[config.mk]
export PLATFORM = asap7
export DESIGN_NAME = keypad_scanner
export DESIGN_NICKNAME = d
export VERILOG_FILES = /design/src/rtl/keypad_scanner.sv
export SDC_FILE = /design/constraint.sdc
export NUM_CORES = 1
export LEC_CHECK = 0
export ABC_AREA = 1
export BUFFER_PORTS_ARGS = -buffer_cell BUFx2_ASAP7_75t_R
export CORE_ASPECT_RATIO = 0.75
export CORE_UTILIZATION = 25
export CORNER = BC
export CTS_CLUSTER_DIAMETER = 20
export DETAILED_ROUTE_END_ITERATION = 8
export PLACE_DENSITY = 0.49
export RECOVER_POWER = 100
export SLEW_MARGIN = 20
export SYNTH_ARGS = -nofsm -noshare
export SYNTH_HDL_FRONTEND = slang
export SYNTH_SLANG_ARGS = --single-unit
[constraint.sdc]
# times in ps, capacitances in fF
create_clock -name clock5 -period 750 [get_ports clock5]
set_input_delay 75 -clock clock5 [delete_from_list [all_inputs] [get_ports clock5]]
set_output_delay 75 -clock clock5 [all_outputs]
set_load 5 [all_outputs]
[src/rtl/keypad_scanner.sv]
// Purpose : scans a 4x4 active-low matrix keypad, debounces whole frames, emits hex key codes.
// Latency : accept/release registered one cycle after the frame-evaluating tick (DEBOUNCE frames).
// Backpr. : none; keyValid is a one-cycle pulse and entry/keyCode hold until the next accept.
//
// Ports:
//   clock5   - 5 MHz system clock (only clock)
//   reset    - synchronous active-high reset
//   row      - keypad row lines, active-low, asynchronous to clock5
//   col      - column drive, active-low, exactly one bit low
//   keyCode  - code (4*rowIdx + colIdx) of the last accepted key
//   keyValid - one-cycle pulse per accepted press
//   keyDown  - high while the accepted key is considered held
//   entry    - last four accepted codes, newest in [3:0]
module keypad_scanner #(
  parameter int SCAN_DIV = 624,
  parameter int DEBOUNCE = 4
) (
  input  logic        clock5,
  input  logic        reset,
  input  logic [3:0]  row,
  output logic [3:0]  col,
  output logic [3:0]  keyCode,
  output logic        keyValid,
  output logic        keyDown,
  output logic [15:0] entry
);

  localparam logic [1:0] IDLE      = 2'd0;
  localparam logic [1:0] PRESS_CHK = 2'd1;
  localparam logic [1:0] HELD      = 2'd2;
  localparam logic [1:0] REL_CHK   = 2'd3;

  localparam logic [9:0] DIV_LAST = 10'(SCAN_DIV);
  localparam logic [3:0] DEB_CNT  = 4'(DEBOUNCE);

  logic [9:0]  prescaler;
  logic        tick;
  logic [1:0]  colIdx;
  logic [3:0]  row_meta;
  logic [3:0]  row_sync;
  logic [15:0] hits;
  logic [15:0] col_hits;
  logic [15:0] frame_bits;
  logic        eval;
  logic        frame_none;
  logic        frame_single;
  logic [3:0]  frame_code;

  logic [1:0]  state, state_nxt;
  logic [3:0]  cnt, cnt_nxt;
  logic [3:0]  cand, cand_nxt;
  logic        accept;

  assign tick = (prescaler == DIV_LAST);
  assign col  = ~(4'b0001 << colIdx);
  assign eval = tick && (colIdx == 2'd3);

  // Spread the four row hits of the current column onto their code positions
  // (bit 4*r + colIdx) so a frame is just the OR of its four column samples.
  assign col_hits = {3'b000, ~row_sync[3], 3'b000, ~row_sync[2],
                     3'b000, ~row_sync[1], 3'b000, ~row_sync[0]} << colIdx;

  assign frame_bits   = hits | col_hits;
  assign frame_none   = (frame_bits == 16'h0000);
  // Clearing the lowest set bit leaves zero only when exactly one bit was set.
  assign frame_single = !frame_none && ((frame_bits & (frame_bits - 16'd1)) == 16'h0000);

  always_comb begin
    frame_code = 4'h0;
    for (int i = 0; i < 16; i++) begin
      if (frame_bits[i]) frame_code = 4'(i);
    end
  end

  always_ff @(posedge clock5) begin
    if (reset) begin
      prescaler <= 10'd0;
      colIdx    <= 2'd0;
      row_meta  <= 4'b1111;
      row_sync  <= 4'b1111;
      hits      <= 16'h0000;
    end else begin
      row_meta <= row;
      row_sync <= row_meta;
      if (tick) begin
        prescaler <= 10'd0;
        colIdx    <= colIdx + 2'd1;
        hits      <= eval ? 16'h0000 : frame_bits;
      end else begin
        prescaler <= prescaler + 10'd1;
      end
    end
  end

  always_comb begin
    state_nxt = state;
    cnt_nxt   = cnt;
    cand_nxt  = cand;
    accept    = 1'b0;
    if (eval) begin
      case (state)
        IDLE: begin
          if (frame_single) begin
            state_nxt = PRESS_CHK;
            cand_nxt  = frame_code;
            cnt_nxt   = 4'd1;
          end
        end
        PRESS_CHK: begin
          if (frame_single && (frame_code == cand)) begin
            if (cnt + 4'd1 == DEB_CNT) begin
              state_nxt = HELD;
              cnt_nxt   = 4'd0;
              accept    = 1'b1;
            end else begin
              cnt_nxt = cnt + 4'd1;
            end
          end else begin
            state_nxt = IDLE;
            cnt_nxt   = 4'd0;
          end
        end
        HELD: begin
          // Further keys while held are ignored: no rollover.
          if (frame_none) begin
            state_nxt = REL_CHK;
            cnt_nxt   = 4'd1;
          end
        end
        default: begin
          if (frame_none) begin
            if (cnt + 4'd1 == DEB_CNT) begin
              state_nxt = IDLE;
              cnt_nxt   = 4'd0;
            end else begin
              cnt_nxt = cnt + 4'd1;
            end
          end else begin
            state_nxt = HELD;
            cnt_nxt   = 4'd0;
          end
        end
      endcase
    end
  end

  always_ff @(posedge clock5) begin
    if (reset) begin
      state    <= IDLE;
      cnt      <= 4'd0;
      cand     <= 4'h0;
      keyValid <= 1'b0;
      keyDown  <= 1'b0;
      keyCode  <= 4'h0;
      entry    <= 16'h0000;
    end else begin
      state    <= state_nxt;
      cnt      <= cnt_nxt;
      cand     <= cand_nxt;
      keyValid <= accept;
      keyDown  <= (state_nxt == HELD) || (state_nxt == REL_CHK);
      if (accept) begin
        keyCode <= cand;
        entry   <= {entry[11:0], cand};
      end
    end
  end

endmodule

### Word-level counts from Yosys, hierarchy flattened

Index checks and enable logic that the tools add are counted.

* add/sub/neg operators: 4
* equality and inequality tests: 10
* shift-type cells: 2
* multiplexer cells: 34
* bitwise gates (word level): 7
* reduce and logical (&&, ||, !) cells: 11

Operators with widths (count)
* 2-to-1 mux 4 bit: 19
* zero test 16 bit: 2
* AND 16 bit: 1
* 2-to-1 mux 16 bit: 1
* OR 16 bit: 1
* left shift 13 x 2 -> 16 bit: 1
* subtractor 16 x 1 -> 16 bit (second input constant): 1
* 2-to-1 mux 2 bit: 7
* one-hot mux 4 bit (3 select lines): 1
* adder 10 x 1 -> 10 bit (second input constant): 1
* equality test 10 bit (second input constant): 1
* equality test 2 bit (second input constant): 4
* one-hot mux 2 bit (3 select lines): 1
* AND reduction 3 bit: 2
* 2-to-1 mux 1 bit: 5
* adder 4 x 1 -> 4 bit (second input constant): 1
* equality test 4 x 3 -> 1 bit (second input constant): 1
* equality test 4 bit: 1
* != test 2 bit (second input constant): 2
* NOT 1 bit: 4
* NOT 4 bit: 1
* left shift 1 x 2 -> 4 bit (first input constant): 1
* logical AND 1 bit: 3
* adder 2 x 1 -> 2 bit (second input constant): 1
* other kinds (5): 5

* register bits: 68
* input bits: 6
* output and inout port bits: 26
* word-level logic and storage cells: 80

### Longest topological paths before layout

Gate-level depths: netlist (run 1).

* depth after elaboration: 25
* mapped depth: 20
* gate-level depth less buffers: 18

### Least setup slack after synthesis (run 1)

OpenSTA, ideal clock, no wires.

* path type: flip-flop to flip-flop
* start: register colIdx[0]
* end: register keyCode[0]
* arrival: 332.7 ps
* required time: 736.1 ps
* slack: 403.4 ps
* stages on the path, launching flop included: 20
* path through: DFFHQNx1 BUFx12f INVx8 NAND2x2 OAI21x1 NOR2x2 NAND2x2 NOR2x2 AOI21x1 INVx2 NAND2x1 NOR2x2 NAND2x2 NOR2x2 NAND3x2 NOR2x2 NAND2x2 BUFx12f OAI21x1 AOI21x1

* longest elaborated chain between the ends: 22
* elaborated cells between the ends (all ways): 30
* those cells by class: add/sub (1); eq/ne (2); shift (1); mux (18); bitwise (2); reduce/logical (6)

RTL lines
* start: declaration: RTL line 38 `logic [1:0] colIdx;`
* start signal: assignment: RTL line 87 `colIdx <= colIdx + 2'd1;`
* left shift 13 x 2 -> 16 bit: RTL line 60 `assign col_hits = {3'b000, ~row_sync[3], 3'b000, ~row_sync[2],`
* OR 16 bit: RTL line 63 `assign frame_bits = hits | col_hits;`
* 2-to-1 mux 1 bit: RTL line 71 `if (frame_bits[i]) frame_code = 4'(i);`
* 2-to-1 mux 4 bit (14 in series): RTL line 71
* equality test 4 bit: RTL line 110 `if (frame_single && (frame_code == cand)) begin`
* logical AND 1 bit: RTL line 110
* 2-to-1 mux 1 bit: RTL line 110
* 2-to-1 mux 1 bit: RTL line 101 `case (state)`
* 2-to-1 mux 1 bit *: RTL line 100 `if (eval) begin`
* end signal: assignment: RTL line 163 `keyCode <= cand;`
* end: declaration: RTL line 22 `output logic [3:0] keyCode,`

Mark *: on every way between the ends. The rest lies on a longest branch, timed or not.
A chain may end at the register's enable or synchronous reset.

### Worst setup path in the final report (run 1)

* start: register colIdx[0]
* end: register entry[8]

* longest elaborated chain between the ends: 22
* elaborated cells between the ends (all ways): 30
* those cells by class: add/sub (1); eq/ne (2); shift (1); mux (18); bitwise (2); reduce/logical (6)

RTL lines
* left shift 13 x 2 -> 16 bit: RTL line 60
* OR 16 bit: RTL line 63
* 2-to-1 mux 1 bit: RTL line 71
* 2-to-1 mux 4 bit (14 in series): RTL line 71
* equality test 4 bit: RTL line 110
* logical AND 1 bit: RTL line 110
* 2-to-1 mux 1 bit: RTL line 110
* 2-to-1 mux 1 bit: RTL line 101
* 2-to-1 mux 1 bit *: RTL line 100
* end signal: assignment: RTL line 164 `entry <= {entry[11:0], cand};`
* end: declaration: RTL line 25 `output logic [15:0] entry`

Marked as above.

==> results of run 1 <==
-- per-layer routing --
layer	track usage, %	up-vias	wire, um
M6	0	0	0
M3	8.37	132	529
M4	1.28	42	59
M7	0	-	0
M1	-	1695	-
M5	1.56	0	38
M2	11.4	2235	537
-- area by class of cell --
class | count | share of cell area (%)
Timing Repair Buffer | 31 | 3.38
Clock inverter | 3 | 0.436
Multi-Input combinational cell | 339 | 54.7
Inverter | 91 | 6.24
Sequential cell | 63 | 27.5
Clock buffer | 13 | 3.38
Tap cell | 100 | 4.36
-- how the worst min path moves through the flow --
| stage | startpoint | endpoint | slack (ps) | cells after the start |
|---|---|---|---|---|
| finish | row_meta[1] | row_sync[1] | 29 | 1 |
| CTS | row_meta[1] | row_sync[1] | 30 | 1 |
| floorplan | row_meta[0] | row_sync[0] | 30 | 1 |
| global route | row_meta[1] | row_sync[1] | 31 | 1 |
| global placement | row_meta[1] | row_sync[1] | 31 | 1 |
| detailed placement | row_meta[1] | row_sync[1] | 31 | 1 |
-- synthesized netlist by cell type --
cell type | count | share of area [%]
AOI211x1 | 2 | 0.56
NAND2x2 | 8 | 1.9
NAND3x2 | 1 | 0.47
OAI21x1 | 46 | 8.6
BUFx4f | 1 | 0.19
INVx1 | 76 | 5.4
NOR2x1 | 40 | 5.6
INVx3 | 1 | 0.12
OR5x1 | 2 | 0.38
AND3x1 | 24 | 3.4
INVx8 | 1 | 0.23
NOR3x2 | 1 | 0.47
AO21x1 | 13 | 1.8
INVx2 | 13 | 1.2
NOR3x1 | 5 | 1.3
OAI22x1 | 1 | 0.23
BUFx12f | 3 | 1.3
BUFx16f | 2 | 1.0
NAND2x1 | 52 | 7.3
BUFx6f | 1 | 0.23
OA21x2 | 36 | 5.9
NAND3x1 | 20 | 5.2
DFFHQNx1 | 63 | 30
OR2x2 | 4 | 0.56
NOR2x2 | 11 | 2.6
AND4x1 | 3 | 0.49
AND5x1 | 3 | 0.56
XOR2x2 | 5 | 1.3
BUFx2 | 10 | 1.2
AOI21x1 | 46 | 8.6
OR4x2 | 1 | 0.19
AND2x2 | 15 | 2.1
-- flip-flops by register name (all words and copies together) (netlist names) --
signal,cells
entry,13
row_sync,4
cand,4
state,1
keyDown,1
colIdx,2
hits,16
cnt,4
prescaler,10
keyValid,1
row_meta,4
keyCode,3
-- kinds of logic after synthesis --
logic type,Yosys count,share of synthesized area (%)
buffers and inverters,108,10.8
xor gates and xnor gates,5,1.29
and+or+nand+nor,190,32.5
AOI/OAI and AO/OA,144,25.8
DFF,63,29.6
-- through the flow --
step,std cells,setup slack [ps],cell area (um^2),total power [W]
finish,640,303,66.8,0.000295
global route,640,281,66.8,0.000303
CTS,640,350,67.4,0.000299
detailed placement,624,347,64.9,0.000162
global placement,624,350,64.9,0.000162
floorplan,510,403,62.1,0.000161
-- critical path: stages, from the launching register on --
cell and delay (ps):
DFFHQNx1 67, NAND2x1 38, INVx1 23, NAND2x1 17, NAND2x1 25, NOR2x1 31, NAND2x1 23, NOR2x1 16
XOR2x2 28, AOI21x1 9, OAI21x1 11, INVx2 8, NAND3x1 22, NOR2x1 72, NAND3x1 31, AOI21x1 9
-- power groups by stage --
stage	combinational (W)	clock, W	sequential (W)
2_1_floorplan	0.0000285	0	0.000133
3_3_place_gp	0.0000287	0	0.000133
3_5_place_dp	0.0000287	0	0.000133
4_1_cts	0.0000288	0.000142	0.000128
5_1_grt	0.0000292	0.000145	0.000128
6_report	0.0000278	0.000139	0.000128
==> out/metrics.cfg, run 1 <==
[finish]
utilization_pct=27.3
drive_gt1_share_pct=23.7
layout_commonest_cell=INVx1
final_nets=541
n_fill_cell=1125
area_growth_pct=7.56
final_cell_mix=INVx1 (85), DFFHQNx1 (63), NAND2x1 (55), AOI21x1 (46), OAI21x1 (46)
regArea_um2=18.4
multi_input_area_um2=36.5
antenna_cells=0

[flow_run]
max_cap_violations=0

[clocking]
numCtsBuffers=9
cts_tree=done
insertion_delay_ps=48
cts_sinks=63
htreeDepth=3
root_buffer=BUFx4
clockBufferDepth=2
cts_resized=0
holdBufCountCts=0
post_cts.repair.setup_buffers=0
clk_pin_slew_worst_paths_ps=18

[detailed_routing]
ant_nets=0
via_per_inst=6.41
vias=4104
drc=0
drtPass1Iterations=5
wire_per_inst_um=1.82
postRouteWirelength_um=1160
drt_iter0_drc=81

[synth]
netlist_area_um2=62.1
yosysSeqAreaShare_pct=29.6
syn_nets=516
synth_cell_type_count=32
ys_ff_latch=63
yosys_warnings=1
syn_inst=510
syn_avg_cell_area_um2=0.122

[setup_path]
start_kind=flop
r2r_slack_ps=303
cp_data_required_time_ps=794
path_class=reg2reg
rr_worst_depth=15
worstPathArrival_ps=491
reg2reg_to=entry[8]
crit_path_end_kind=flop
endpoint=entry[8]
critPathLaunch=colIdx[0]
path_max_fanout=16
reg2reg_from=colIdx[0]

[pwr]
power.net_switching_w=0.0000752
pwr-share-seq_pct=43.4
powerDensity_nw_per_um2=4420
internal-power_w=0.000220
comb_power_share_pct=9.4
switching_share_pct=25.5
p_leak_nw=44.0
ir_drop_uv=1290
pwr-share-clk_pct=47.2

[timing]
timing.final.crit_share_pct=59.6
fmax_ghz=2.24
tightestPinTransition_ps=160
hold_viol_final=0
holdWs_ps=29.0
slew_viol_final=0
period_needed_ps=447
skew_ps=3.08
finalSetupViolCount=0
grt_setup_unrepaired=no
maxSlewHeadroom_pct=50.0
fin_tns_setup_ps=0

[global_routing]
grt_use_total_pct=4.63
grt_max_degree=28
grt_pass1_vias=3806
grt_pass1_wl_um=1880
overflow=0

[die]
die_h_um=15.7
core_um2=245
die_area_um2=316
io_pins=32
die_w_um=20.2
initial_core_util_pct=25.4
rows=50

[worst_hold_path]
hold_path.class=reg2reg

[status]
outcome=finished, final reports clean

[placement]
port_buffers=31
hpwl_um=917
place_congestion=0.538

Power figures use the tool's default switching activity.
==> inputs of run 2 (changes only) <==
- ABC_AREA: 1 -> 0
- clock period: 750 -> 455 ps (I/O delays scaled with it)
==> run 2 against run 1 <==
  * Design area decreased by 9.3%
  * Register-to-register slack got worse by 240 ps
  * Sequential power increased by 66%
  * Worst hold slack got worse by 19 ps
  * Non-clock buffer count increased by 2
  * Setup slack got worse by 240 ps
  * Critical path depth decreased by 6
  * Flip-flop and latch count unchanged
  * Global-route usage increased by 0.51 points
  * Maximum frequency increased by 13%
  * Synthesized cell count decreased by 15%
  * Sequential share of layout area increased by 2.8 points
  * Largest power group unchanged
  * Highest routed layer unchanged
==> out/metrics.cfg, run 2 <==
[status]
outcome=finished, final reports clean

[finish]
final_cell_mix=DFFHQNx1 (63), INVx1 (42), NAND2x1 (33), AND4x1 (33), BUFx2 (33)
multi_input_area_um2=32.6
layout_commonest_cell=DFFHQNx1
area_growth_pct=7.33
largest_register=hits
antenna_cells=0
regArea_um2=18.4
drive_gt1_share_pct=30.3
n_fill_cell=997
final_nets=450
reg_top3=hits (16), entry (13), prescaler (10)
largest_reg_flops=16

[timing]
slew_viol_final=0
grt_setup_unrepaired=no
skew_ps=3.45
period_needed_ps=394
finalSetupViolCount=0
hold_viol_final=0
fin_tns_setup_ps=0
holdWs_ps=10.1
timing.final.crit_share_pct=86.6
tightestPinTransition_ps=141
fmax_ghz=2.54
maxSlewHeadroom_pct=56.0

[synth]
synth_top_area_share_pct=32.5
netlist_area_um2=56.5
synth_common_cells=DFFHQNx1 (63), INVx1 (42), AND4x1 (33), NAND2x1 (33), AND3x1 (27)
synth_cell_type_count=46
synth_top_area_cell=DFFHQNx1
syn_avg_cell_area_um2=0.130
synth_compound_area_share_pct=24.4
synthArstFlopShare_pct=0
ys_ff_latch=63
synthXorXnorAreaFrac_pct=1.70
synth_area_leaders=DFFHQNx1 (33%), AND4x1 (6.0%), NAND2x1 (5.1%)
synth_comb_area_leader=simple AND/OR/NAND/NOR gates
yosysSeqAreaShare_pct=32.5
synth.most_common_cell=DFFHQNx1
yosys_warnings=1
syn_nets=440
synth_top_flop_cell=DFFHQNx1
synthSimpleGateAreaFrac_pct=32.0
syn_inst=434
synthAdderAreaFrac_pct=0.232

[global_routing]
grt_pass1_vias=3667
grt_use_total_pct=5.15
overflow=0
grt_max_degree=28
grt_pass1_wl_um=1900

[detailed_routing]
ant_nets=0
drt-m2-wl_um=565
vias=4124
wire_per_inst_um=2.25
drtPass1Iterations=4
via_per_inst=7.59
wl_m3_um=529
drt_iter0_drc=129
dr_wl_m4_um=110
postRouteWirelength_um=1220
drc=0
top_layer=M5

[clocking]
clk_pin_slew_worst_paths_ps=19
numCtsBuffers=9
holdBufCountCts=0
clockBufferDepth=2
htreeDepth=3
cts_sinks=63
cts_tree=done
root_buffer=BUFx4
insertion_delay_ps=48
post_cts.repair.setup_buffers=0
cts_resized=0

[flow_run]
max_cap_violations=0

[die]
die_h_um=15.0
io_pins=32
die_w_um=19.4
core_um2=219
die_area_um2=291
initial_core_util_pct=25.8
rows=47

[setup_path]
reg2reg_to=entry[4]
crit_path_end_kind=flop
reg2reg_from=colIdx[1]
rr_worst_depth=9
path_max_fanout=24
cp_data_required_time_ps=496
r2r_slack_ps=61
critPathLaunch=colIdx[1]
endpoint=entry[4]
worstPathArrival_ps=435
path_class=reg2reg
start_kind=flop

[placement]
hpwl_um=908
port_buffers=31
place_congestion=0.579

[pwr]
ir_drop_uv=1850
p_leak_nw=39.7
powerDensity_nw_per_um2=7570

[worst_hold_path]
hold_path.class=in2reg

-- run 2: logic make-up (layout without fill, tap and decap cells) --
kind of cell	Yosys count	in the layout
xor+xnor	6	6
fa+ha+maj	1	1
compound gates	106	106
flops	63	63
simple gates	179	179
buf+inv	79	94
-- run 2: per-stage QoR --
stage	power [W]	instances	setup WS (ps)	cell area, um^2	util, %
finish	0.000459	543	61.1	60.6	27.6
detailed placement	0.000247	527	108	58.6	26.7
floorplan	0.000244	434	174	56.5	-
CTS	0.000463	543	109	61.1	27.8
global placement	0.000247	527	113	58.6	26.7
global route	0.000470	543	49.9	60.6	27.6
-- run 2: cell type report --
type / count / area share (%)
multi-input combinational: 292 / 53.8
sequential: 63 / 30.3
tap: 94 / 4.52
timing repair buffer: 33 / 3.97
clock buffer: 13 / 3.54
inverter: 45 / 3.39
clock inverter: 3 / 0.505
-- run 2: how the worst min path moves through the flow --
stage / start / endpoint / cells after the start
finish: row[2] / row_meta[2] / 2
global placement: row_meta[1] / row_sync[1] / 1
global route: row[2] / row_meta[2] / 2
floorplan: row_meta[0] / row_sync[0] / 1
detailed placement: row_meta[0] / row_sync[0] / 1
CTS: row[2] / row_meta[2] / 2
-- run 2: per-layer routing --
metal | global-route usage (%) | vias up
M2 | 13.5 | 2273
M5 | 0.906 | 0
M7 | 0 | -
M4 | 1.94 | 33
M3 | 8.89 | 224
M1 | - | 1594
M6 | 0 | 0
-- run 2: critical path: stages (launching register included) --
cell      delay (ps)
DFFHQNx1          54
BUFx2             47
NAND2x2           23
OAI21x1           14
AO221x1           26
OA211x2           26
OR5x1             35
AND5x2            36
NAND3x1           73
AOI211x1          33
-- run 2: power by group --
group          internal [W]  total [W]  leakage (nW)  switching (W)
sequential         0.000210   0.000213          10.1     0.00000315
clock              0.000131   0.000220          2.16      0.0000896
combinational     0.0000110  0.0000258          27.4      0.0000148
total              0.000351   0.000459          39.7       0.000108
==> inputs of run 3 (changes only) <==
- CELL_PAD_IN_SITES_DETAIL_PLACEMENT: unset -> 2
- CELL_PAD_IN_SITES_GLOBAL_PLACEMENT: unset -> 2
- PLACE_DENSITY: 0.49 -> 0.63
==> run 3 against run 2 <==
  * Register-to-register slack lost 2 ps
  * Die area is the same
  * Worst hold slack lost 0.48 ps
  * Setup slack lost 1.6 ps
  * Global-route usage grew 0.59 points
  * Flip-flop and latch count is the same
  * Count of clock-buffer cells in the layout is the same
  * Maximum frequency shrank 0.41%
  * First-iteration DRC count shrank 20%
  * Total power grew 4.8%
  * Clock power grew 10%
  * Sequential power is essentially flat
  * Critical endpoint is now keyDown
  * Largest cell class unchanged
  * Highest routed layer unchanged
==> out/metrics.cfg, run 3 (synthesis results as in run 2) <==
[detailed_routing]
wire_per_inst_um=2.48
drtPass1Iterations=3
via_per_inst=7.66
dr_wl_m4_um=100
vias=4161
drt_iter0_drc=103
ant_nets=0
drc=0
drt-m2-wl_um=627
postRouteWirelength_um=1340
wl_m3_um=590

[finish]
reg_top3=hits (16), entry (13), prescaler (10)
utilization_pct=27.9
layout_commonest_cell=DFFHQNx1
final_nets=450
antenna_cells=0
largest_reg_flops=16
final_cell_mix=DFFHQNx1 (63), INVx1 (42), NAND2x1 (33), AND4x1 (33), BUFx2 (32)
largest_register=hits
area_growth_pct=8.19
drive_gt1_share_pct=30.5

[pwr]
pwr-share-clk_pct=50.3
pwr-share-seq_pct=44.2
total_power_w=0.000481
comb_power_share_pct=5.5
p_leak_nw=40.1
powerDensity_nw_per_um2=7870
switching_share_pct=22.1
ir_drop_uv=2490
power.net_switching_w=0.000107
internal-power_w=0.000374

[clocking]
clk_pin_slew_worst_paths_ps=18
numCtsBuffers=9
root_buffer=BUFx4
post_cts.repair.setup_buffers=0
cts_resized=0
holdBufCountCts=0
clockBufferDepth=2
cts_tree=done
insertion_delay_ps=49
cts_sinks=63
htreeDepth=3

[die]
core_um2=219
io_pins=32
die_h_um=15.0
rows=47
die_area_um2=291
die_w_um=19.4
initial_core_util_pct=25.8

[setup_path]
reg2reg_to=keyDown
endpoint=keyDown
path_max_fanout=19
cp_data_required_time_ps=490
worstPathArrival_ps=430
start_kind=flop
r2r_slack_ps=60
crit_path_end_kind=flop
critPathLaunch=colIdx[1]
rr_worst_depth=9
path_class=reg2reg
reg2reg_from=colIdx[1]

[global_routing]
grt_pass1_wl_um=2090
overflow=0
grt_pass1_vias=3897
grt_use_total_pct=5.74
grt_max_degree=28

[timing]
holdWs_ps=9.57
grt_setup_unrepaired=no
timing.final.crit_share_pct=86.9
fmax_ghz=2.53
hold_viol_final=0
maxSlewHeadroom_pct=60.7
period_needed_ps=395
fin_ws_ps=59.5
fin_tns_setup_ps=0
skew_ps=3.50
finalSetupViolCount=0
slew_viol_final=0
tightestPinTransition_ps=126

[placement]
place_ws_ps=97.4
hpwl_um=1020
place_congestion=0.557
port_buffers=31

[flow_run]
max_cap_violations=0

[status]
outcome=finished, final reports clean

[worst_hold_path]
hold_path.class=in2reg

==> run 3: cell type report <==
| class | count | area (um^2) |
|---|---|---|
| Clock buffer | 13 | 2.46 |
| Clock inverter | 3 | 0.262 |
| Fill cell | 1101 | 158 |
| Inverter | 45 | 2.06 |
| Multi-Input combinational cell | 292 | 32.8 |
| Sequential cell | 63 | 18.4 |
| Tap cell | 94 | 2.74 |
| Timing Repair Buffer | 33 | 2.42 |
==> run 3: power groups by stage <==
stage          logic [W]  registers [W]  clock network, W
3_5_place_dp   0.0000265       0.000221                 0
4_1_cts        0.0000265       0.000213          0.000245
5_1_grt        0.0000276       0.000213          0.000253
3_3_place_gp   0.0000264       0.000221                 0
2_1_floorplan  0.0000251       0.000219                 0
6_report       0.0000263       0.000213          0.000242
==> run 3: worst min-delay path by stage <==
stage | from | slack, ps | end | cells after the start
4_1_cts | row[0] | 7 | row_meta[0] | 2
3_3_place_gp | row_meta[0] | 30 | row_sync[0] | 1
6_report | row[0] | 10 | row_meta[0] | 2
5_1_grt | row[0] | 6 | row_meta[0] | 2
2_1_floorplan | row_meta[0] | 30 | row_sync[0] | 1
3_5_place_dp | row_meta[0] | 31 | row_sync[0] | 1
==> run 3: through the flow <==
stage / cells / instance area, um^2
5_1_grt: 543 / 61.1
6_report: 543 / 61.1
2_1_floorplan: 434 / 56.5
3_5_place_dp: 527 / 58.6
4_1_cts: 543 / 61.3
3_3_place_gp: 527 / 58.6
==> run 3: worst max-delay path, stage by stage (launching register included) <==
cell and delay, ps:
DFFHQNx1 68, BUFx2 48, INVx1 32, AO21x1 25, OR5x1 38, AOI22x1 17, AND5x2 28, AND3x1 61
NAND3x2 41, AOI21x1 16
==> run 3: per-layer routing <==
| metal | GRT usage (%) | up-vias | part of all wire (%) |
|---|---|---|---|
| M7 | 0 | - | 0 |
| M6 | 0 | 0 | 0 |
| M5 | 1.13 | 0 | 1.9 |
| M4 | 2.21 | 34 | 7.4 |
| M3 | 9.85 | 170 | 44 |
| M2 | 15.0 | 2364 | 47 |
| M1 | - | 1593 | - |
